`src/rtl/ball_collision_ctrl.sv`:
```
// rtl/ball_collision_ctrl.sv - per-frame ball-ball and cushion velocity resolver for two balls
module ball_collision_ctrl #(
    parameter int BALL_DIAMETER = 32,
    parameter int TABLE_LEFT    = 0,
    parameter int TABLE_RIGHT   = 639,
    parameter int TABLE_TOP     = 0,
    parameter int TABLE_BOTTOM  = 479
) (
    input  logic               clk,
    input  logic               resetN,
    input  logic               startOfFrame,
    input  logic signed [10:0] posAX,
    input  logic signed [10:0] posAY,
    input  logic signed [10:0] velAX,
    input  logic signed [10:0] velAY,
    input  logic signed [10:0] posBX,
    input  logic signed [10:0] posBY,
    input  logic signed [10:0] velBX,
    input  logic signed [10:0] velBY,
    output logic               velocityWriteEnableA,
    output logic signed [10:0] outvelocityAX,
    output logic signed [10:0] outvelocityAY,
    output logic               velocityWriteEnableB,
    output logic signed [10:0] outvelocityBX,
    output logic signed [10:0] outvelocityBY,
    output logic               hitPulse,
    output logic               busy
);

    typedef enum logic [2:0] {IDLE, SAMPLE, DETECT, RESOLVE, WRITE} state_t;

    localparam logic        [23:0] DIAM2 = 24'(BALL_DIAMETER * BALL_DIAMETER);
    localparam logic signed [11:0] X_LO  = 12'(TABLE_LEFT);
    localparam logic signed [11:0] X_HI  = 12'(TABLE_RIGHT - BALL_DIAMETER);
    localparam logic signed [11:0] Y_LO  = 12'(TABLE_TOP);
    localparam logic signed [11:0] Y_HI  = 12'(TABLE_BOTTOM - BALL_DIAMETER);

    state_t state, state_nxt;

    logic signed [10:0] s_pax, s_pay, s_vax, s_vay;
    logic signed [10:0] s_pbx, s_pby, s_vbx, s_vby;
    logic               contact_r;

    logic signed [11:0] dx, dy, dvx, dvy;
    logic signed [23:0] dx_w, dy_w;
    logic signed [24:0] dx_d, dy_d, dvx_d, dvy_d;
    logic        [23:0] dist2;
    logic signed [24:0] dot;
    logic               contact;

    logic signed [10:0] pre_ax, pre_ay, pre_bx, pre_by;
    logic signed [10:0] new_ax, new_ay, new_bx, new_by;
    logic               changed_a, changed_b;

    // Negating -1024 would wrap back to -1024, so clamp to +1023.
    function automatic logic signed [10:0] neg_sat(input logic signed [10:0] v);
        if (v == {1'b1, 10'b0})
            return 11'sh3FF;
        return -v;
    endfunction

    function automatic logic signed [10:0] reflect(input logic signed [10:0] p,
                                                   input logic signed [10:0] v,
                                                   input logic signed [11:0] lo,
                                                   input logic signed [11:0] hi);
        logic signed [11:0] pe;
        pe = {p[10], p};
        if (pe < lo && v[10])
            return neg_sat(v);
        if (pe > hi && !v[10] && v != '0)
            return neg_sat(v);
        return v;
    endfunction

    always_ff @(posedge clk or negedge resetN) begin
        if (!resetN)
            state <= IDLE;
        else
            state <= state_nxt;
    end

    always_comb begin
        state_nxt = state;
        case (state)
            IDLE:    if (startOfFrame) state_nxt = SAMPLE;
            SAMPLE:  state_nxt = DETECT;
            DETECT:  state_nxt = RESOLVE;
            RESOLVE: state_nxt = WRITE;
            WRITE:   state_nxt = IDLE;
            default: state_nxt = IDLE;
        endcase
    end

    always_ff @(posedge clk or negedge resetN) begin
        if (!resetN) begin
            s_pax <= '0; s_pay <= '0; s_vax <= '0; s_vay <= '0;
            s_pbx <= '0; s_pby <= '0; s_vbx <= '0; s_vby <= '0;
        end else if (state == SAMPLE) begin
            s_pax <= posAX; s_pay <= posAY; s_vax <= velAX; s_vay <= velAY;
            s_pbx <= posBX; s_pby <= posBY; s_vbx <= velBX; s_vby <= velBY;
        end
    end

    always_comb begin
        dx    = {s_pbx[10], s_pbx} - {s_pax[10], s_pax};
        dy    = {s_pby[10], s_pby} - {s_pay[10], s_pay};
        dvx   = {s_vbx[10], s_vbx} - {s_vax[10], s_vax};
        dvy   = {s_vby[10], s_vby} - {s_vay[10], s_vay};
        dx_w  = {{12{dx[11]}}, dx};
        dy_w  = {{12{dy[11]}}, dy};
        dx_d  = {{13{dx[11]}}, dx};
        dy_d  = {{13{dy[11]}}, dy};
        dvx_d = {{13{dvx[11]}}, dvx};
        dvy_d = {{13{dvy[11]}}, dvy};
        dist2 = dx_w * dx_w + dy_w * dy_w;
        dot   = dx_d * dvx_d + dy_d * dvy_d;
        // Overlapping but moving apart must not swap again next frame.
        contact = (dist2 <= DIAM2) && dot[24];
    end

    always_ff @(posedge clk or negedge resetN) begin
        if (!resetN)
            contact_r <= 1'b0;
        else if (state == DETECT)
            contact_r <= contact;
    end

    always_comb begin
        pre_ax = contact_r ? s_vbx : s_vax;
        pre_ay = contact_r ? s_vby : s_vay;
        pre_bx = contact_r ? s_vax : s_vbx;
        pre_by = contact_r ? s_vay : s_vby;
        new_ax = reflect(s_pax, pre_ax, X_LO, X_HI);
        new_ay = reflect(s_pay, pre_ay, Y_LO, Y_HI);
        new_bx = reflect(s_pbx, pre_bx, X_LO, X_HI);
        new_by = reflect(s_pby, pre_by, Y_LO, Y_HI);
        changed_a = {new_ax, new_ay} != {s_vax, s_vay};
        changed_b = {new_bx, new_by} != {s_vbx, s_vby};
    end

    always_ff @(posedge clk or negedge resetN) begin
        if (!resetN) begin
            velocityWriteEnableA <= 1'b0;
            velocityWriteEnableB <= 1'b0;
            hitPulse             <= 1'b0;
            outvelocityAX        <= '0;
            outvelocityAY        <= '0;
            outvelocityBX        <= '0;
            outvelocityBY        <= '0;
        end else begin
            velocityWriteEnableA <= 1'b0;
            velocityWriteEnableB <= 1'b0;
            hitPulse             <= 1'b0;
            if (state == RESOLVE) begin
                velocityWriteEnableA <= changed_a;
                velocityWriteEnableB <= changed_b;
                hitPulse             <= contact_r;
                if (changed_a) begin
                    outvelocityAX <= new_ax;
                    outvelocityAY <= new_ay;
                end
                if (changed_b) begin
                    outvelocityBX <= new_bx;
                    outvelocityBY <= new_by;
                end
            end
        end
    end

    assign busy = (state != IDLE);

endmodule

```
`config.mk`:
```
export PLATFORM = asap7
export DESIGN_NAME = ball_collision_ctrl
export DESIGN_NICKNAME = d
export VERILOG_FILES = /design/src/rtl/ball_collision_ctrl.sv
export SDC_FILE = /design/constraint.sdc
export NUM_CORES = 2
export LEC_CHECK = 0
export ABC_AREA = 1
export BUFFER_PORTS_ARGS = -buffer_cell BUFx2_ASAP7_75t_R
export CAP_MARGIN = 0
export CORE_ASPECT_RATIO = 0.8
export CORE_MARGIN = 1
export CORE_UTILIZATION = 52
export CORNER = WC
export CTS_CLUSTER_DIAMETER = 50
export DETAILED_ROUTE_END_ITERATION = 16
export GPL_ROUTABILITY_DRIVEN = 0
export GPL_TIMING_DRIVEN = 1
export PLACE_DENSITY = 0.71
export SYNTH_ARGS = -nofsm -noshare
export SYNTH_HDL_FRONTEND = slang
export SYNTH_SLANG_ARGS = --single-unit
```
`constraint.sdc`:
```
# times in ps, capacitances in fF
create_clock -name clk -period 2680 [get_ports clk]
set_input_delay 268 -clock clk [delete_from_list [all_inputs] [get_ports clk]]
set_output_delay 268 -clock clk [all_outputs]
set_load 2 [all_outputs]
```
==> qor.yml <==
global_route:
  grt_pass1_wl_um: 15600
  grt_overflow_total: 0
  grt_pass1_vias: 29255
  grt_max_degree: 76
  grt_usage_pct: 12.1
clock_network:
  cts_hold_buf: 0
  ctsResizeCount: 0
  cts_root_buf: "BUFx8"
  cts_buffers: 17
  cts_sinks: 139
  cts_htree_levels: 4
  clk_path_buf_depth: 2
  clkLatencyLatePin_ps: 123
  clk_pin_slew_ps: 21
  postCtsSetupRepairBufs: 0
  cts_tree: "built"
route:
  avgViaCountPerCell: 6.96
  wl_per_cell_um: 2.19
  wl_um: 9910
  drt-m2-wl_um: 3470
  drcViolationCount: 0
  ant_nets: 0
  drtIter0Drc: 821
  wl_m4_um: 1610
  dr_wl_m3_um: 4710
  vias: 31512
  drt_pass1_iterations: 6
worst_setup_path:
  crit_path_start_kind: "flip-flop"
  cp_slowest_stage_delay_ps: 148
  path_common_cell: "INVx1"
  worstPathArrival_ps: 2375
  worstSetupPathType: "reg -> reg"
  required_ps: 2758
  worst_path_max_delay_cell: "FAx1"
  cp_max_fo: 19
  end_kind: "flip-flop"
timing:
  maxSlewHeadroom_pct: 7.44
  finalSetupViolations: 0
  maxSlewViolCount: 0
  final.min_clock_period_ps: 2297
  fmax_mhz: 435
  skew_ps: 17.9
  rsz0062_at_grt: "false"
  hold_viol_final: 0
  post-route-period-util_pct: 85.7
  tns_ps: 0
  worst_pin_slew_ps: 296
logic_synthesis:
  yosysUniqueCellTypes: 49
  yosys.cell_count.top_type: "INVx1"
  synth_area_per_cell_um2: 0.112
  synth-seq-cells: 139
  yosysSeqAreaShare_pct: 11.5
  synth_common_cells: "INVx1 (1055), FAx1 (486), NOR2x1 (411)"
  synthCells: 4106
  syn_area_um2: 458
  async_flop_share_pct: 100
  yosys-top-cells-area: "FAx1 (22%), DFFASRHQNx1 (12%), XOR2x2 (11%)"
  synth_area_leader_cell: "FAx1"
  synth_top_area_share_pct: 21.7
  ys_warn_count: 1
  synthFlopType: "DFFASRHQNx1"
die:
  die_y_um: 28.5
  coreArea_um2: 877
  ios: 139
  die_area_um2: 1000
  initial_core_util_pct: 52.2
  rows: 98
  fp.dieW_um: 35.2
min_path:
  hp-class: "reg -> reg"
finish:
  drive_gt1_share_pct: 26.1
  fin_nets: 4847
  syn_to_final_growth_pct: 4.41
  antennaDiodeCount: 0
placement:
  io_buffers: 138
  dp_hpwl_um: 8490
flow_run:
  maxCapViolCount: 0
outcome:
  status: "complete, no violations"
[registers in the layout (all words and copies together) (netlist names)]
register,count
state,3
s_pby,11
s_vax,11
outvelocityAY,11
outvelocityAX,11
velocityWriteEnableB,1
s_vbx,11
s_pay,11
contact_r,1
s_vay,11
outvelocityBX,11
outvelocityBY,11
s_pax,11
s_vby,11
s_pbx,11
velocityWriteEnableA,1
hitPulse,1
[kinds of logic (layout without fill, tap and decap cells)]
| group | after synthesis | count (layout) | share of synthesized area, % |
|---|---|---|---|
| flip-flops | 139 | 139 | 11.5 |
| other | 1 | 139 | 0.00955 |
| XOR/XNOR | 398 | 398 | 13.9 |
| buffers and inverters | 1238 | 1277 | 13.4 |
| AO/OA/AOI/OAI | 560 | 560 | 13.1 |
| adder cells (fa/ha/maj) | 505 | 505 | 22.2 |
| AND/OR/NAND/NOR | 1265 | 1265 | 25.8 |
[layer usage]
| layer | part of all wire, % | GRT usage [%] | vias up |
|---|---|---|---|
| M2 | 35 | 30.5 | 17882 |
| M3 | 48 | 23.4 | 2270 |
| M5 | 1.3 | 1.03 | 2 |
| M4 | 16 | 4.53 | 183 |
| M6 | 0.020 | 0 | 0 |
| M1 | - | - | 11175 |
| M7 | 0 | 0 | - |
[layout make-up]
cell class,instances,area (µm²)
flip-flops and latches,139,52.7
well taps,246,7.17
tie cells,139,6.08
inverters,1061,46.6
clock inverters,14,2.58
repair buffers,184,13.8
multi-input cells,2728,344
clock buffers,18,5.51
fillers,4712,399
[critical path, delay by kind of cell, from the launching register on]
kind / cells / cell delay (ps)
adder cells (fa/ha/maj): 6 / 537
AO/OA/AOI/OAI: 10 / 465
AND/OR/NAND/NOR: 10 / 347
XOR/XNOR: 6 / 362
buffers and inverters: 9 / 413
flip-flops: 1 / 109
[stage by stage]
step	setup WS [ps]	hold slack, ps	util [%]	instance area, µm²	instances
detailed placement	419	96.7	53.6	470	4497
finish	383	96.7	54.5	478	4529
global placement	450	96.2	53.6	470	4497
global route	298	101	54.5	478	4529
floorplan	548	107	-	464	4244
CTS	401	96.9	54.5	478	4529
[cell usage in the layout, fill, tap and decap left out, types with 139 or more instances in the layout]
master | netlist | routed
AND2x2 | 296 | 296
DFFASRHQNx1 | 139 | 139
NOR2x1 | 411 | 411
TIEHIx1 | 1 | 139
NAND2x1 | 326 | 326
BUFx2 | 149 | 173
INVx1 | 1055 | 1052
FAx1 | 486 | 486
XOR2x2 | 323 | 323
AO21x1 | 207 | 207
[path summary, 6_finish.rpt]
| kind | start | to | slack (ps) | cells past startpoint |
|---|---|---|---|---|
| max | s_pby[0] | contact_r | 383 | 41 |
| min | outvelocityAY[8] | outvelocityAY[8] | 97 | 3 |
| max reg2reg | s_pby[0] | contact_r | 383 | 41 |
| min reg2reg | outvelocityAY[8] | outvelocityAY[8] | 97 | 3 |
| max in group asynchronous | resetN | outvelocityAX[10] | 2259 | 2 |
| min in group asynchronous | resetN | s_pax[4] | 152 | 1 |
Power is left out: the tool's default activity adds up to more than one toggle a clock period on the data nets, which glitch-free logic cannot reach.
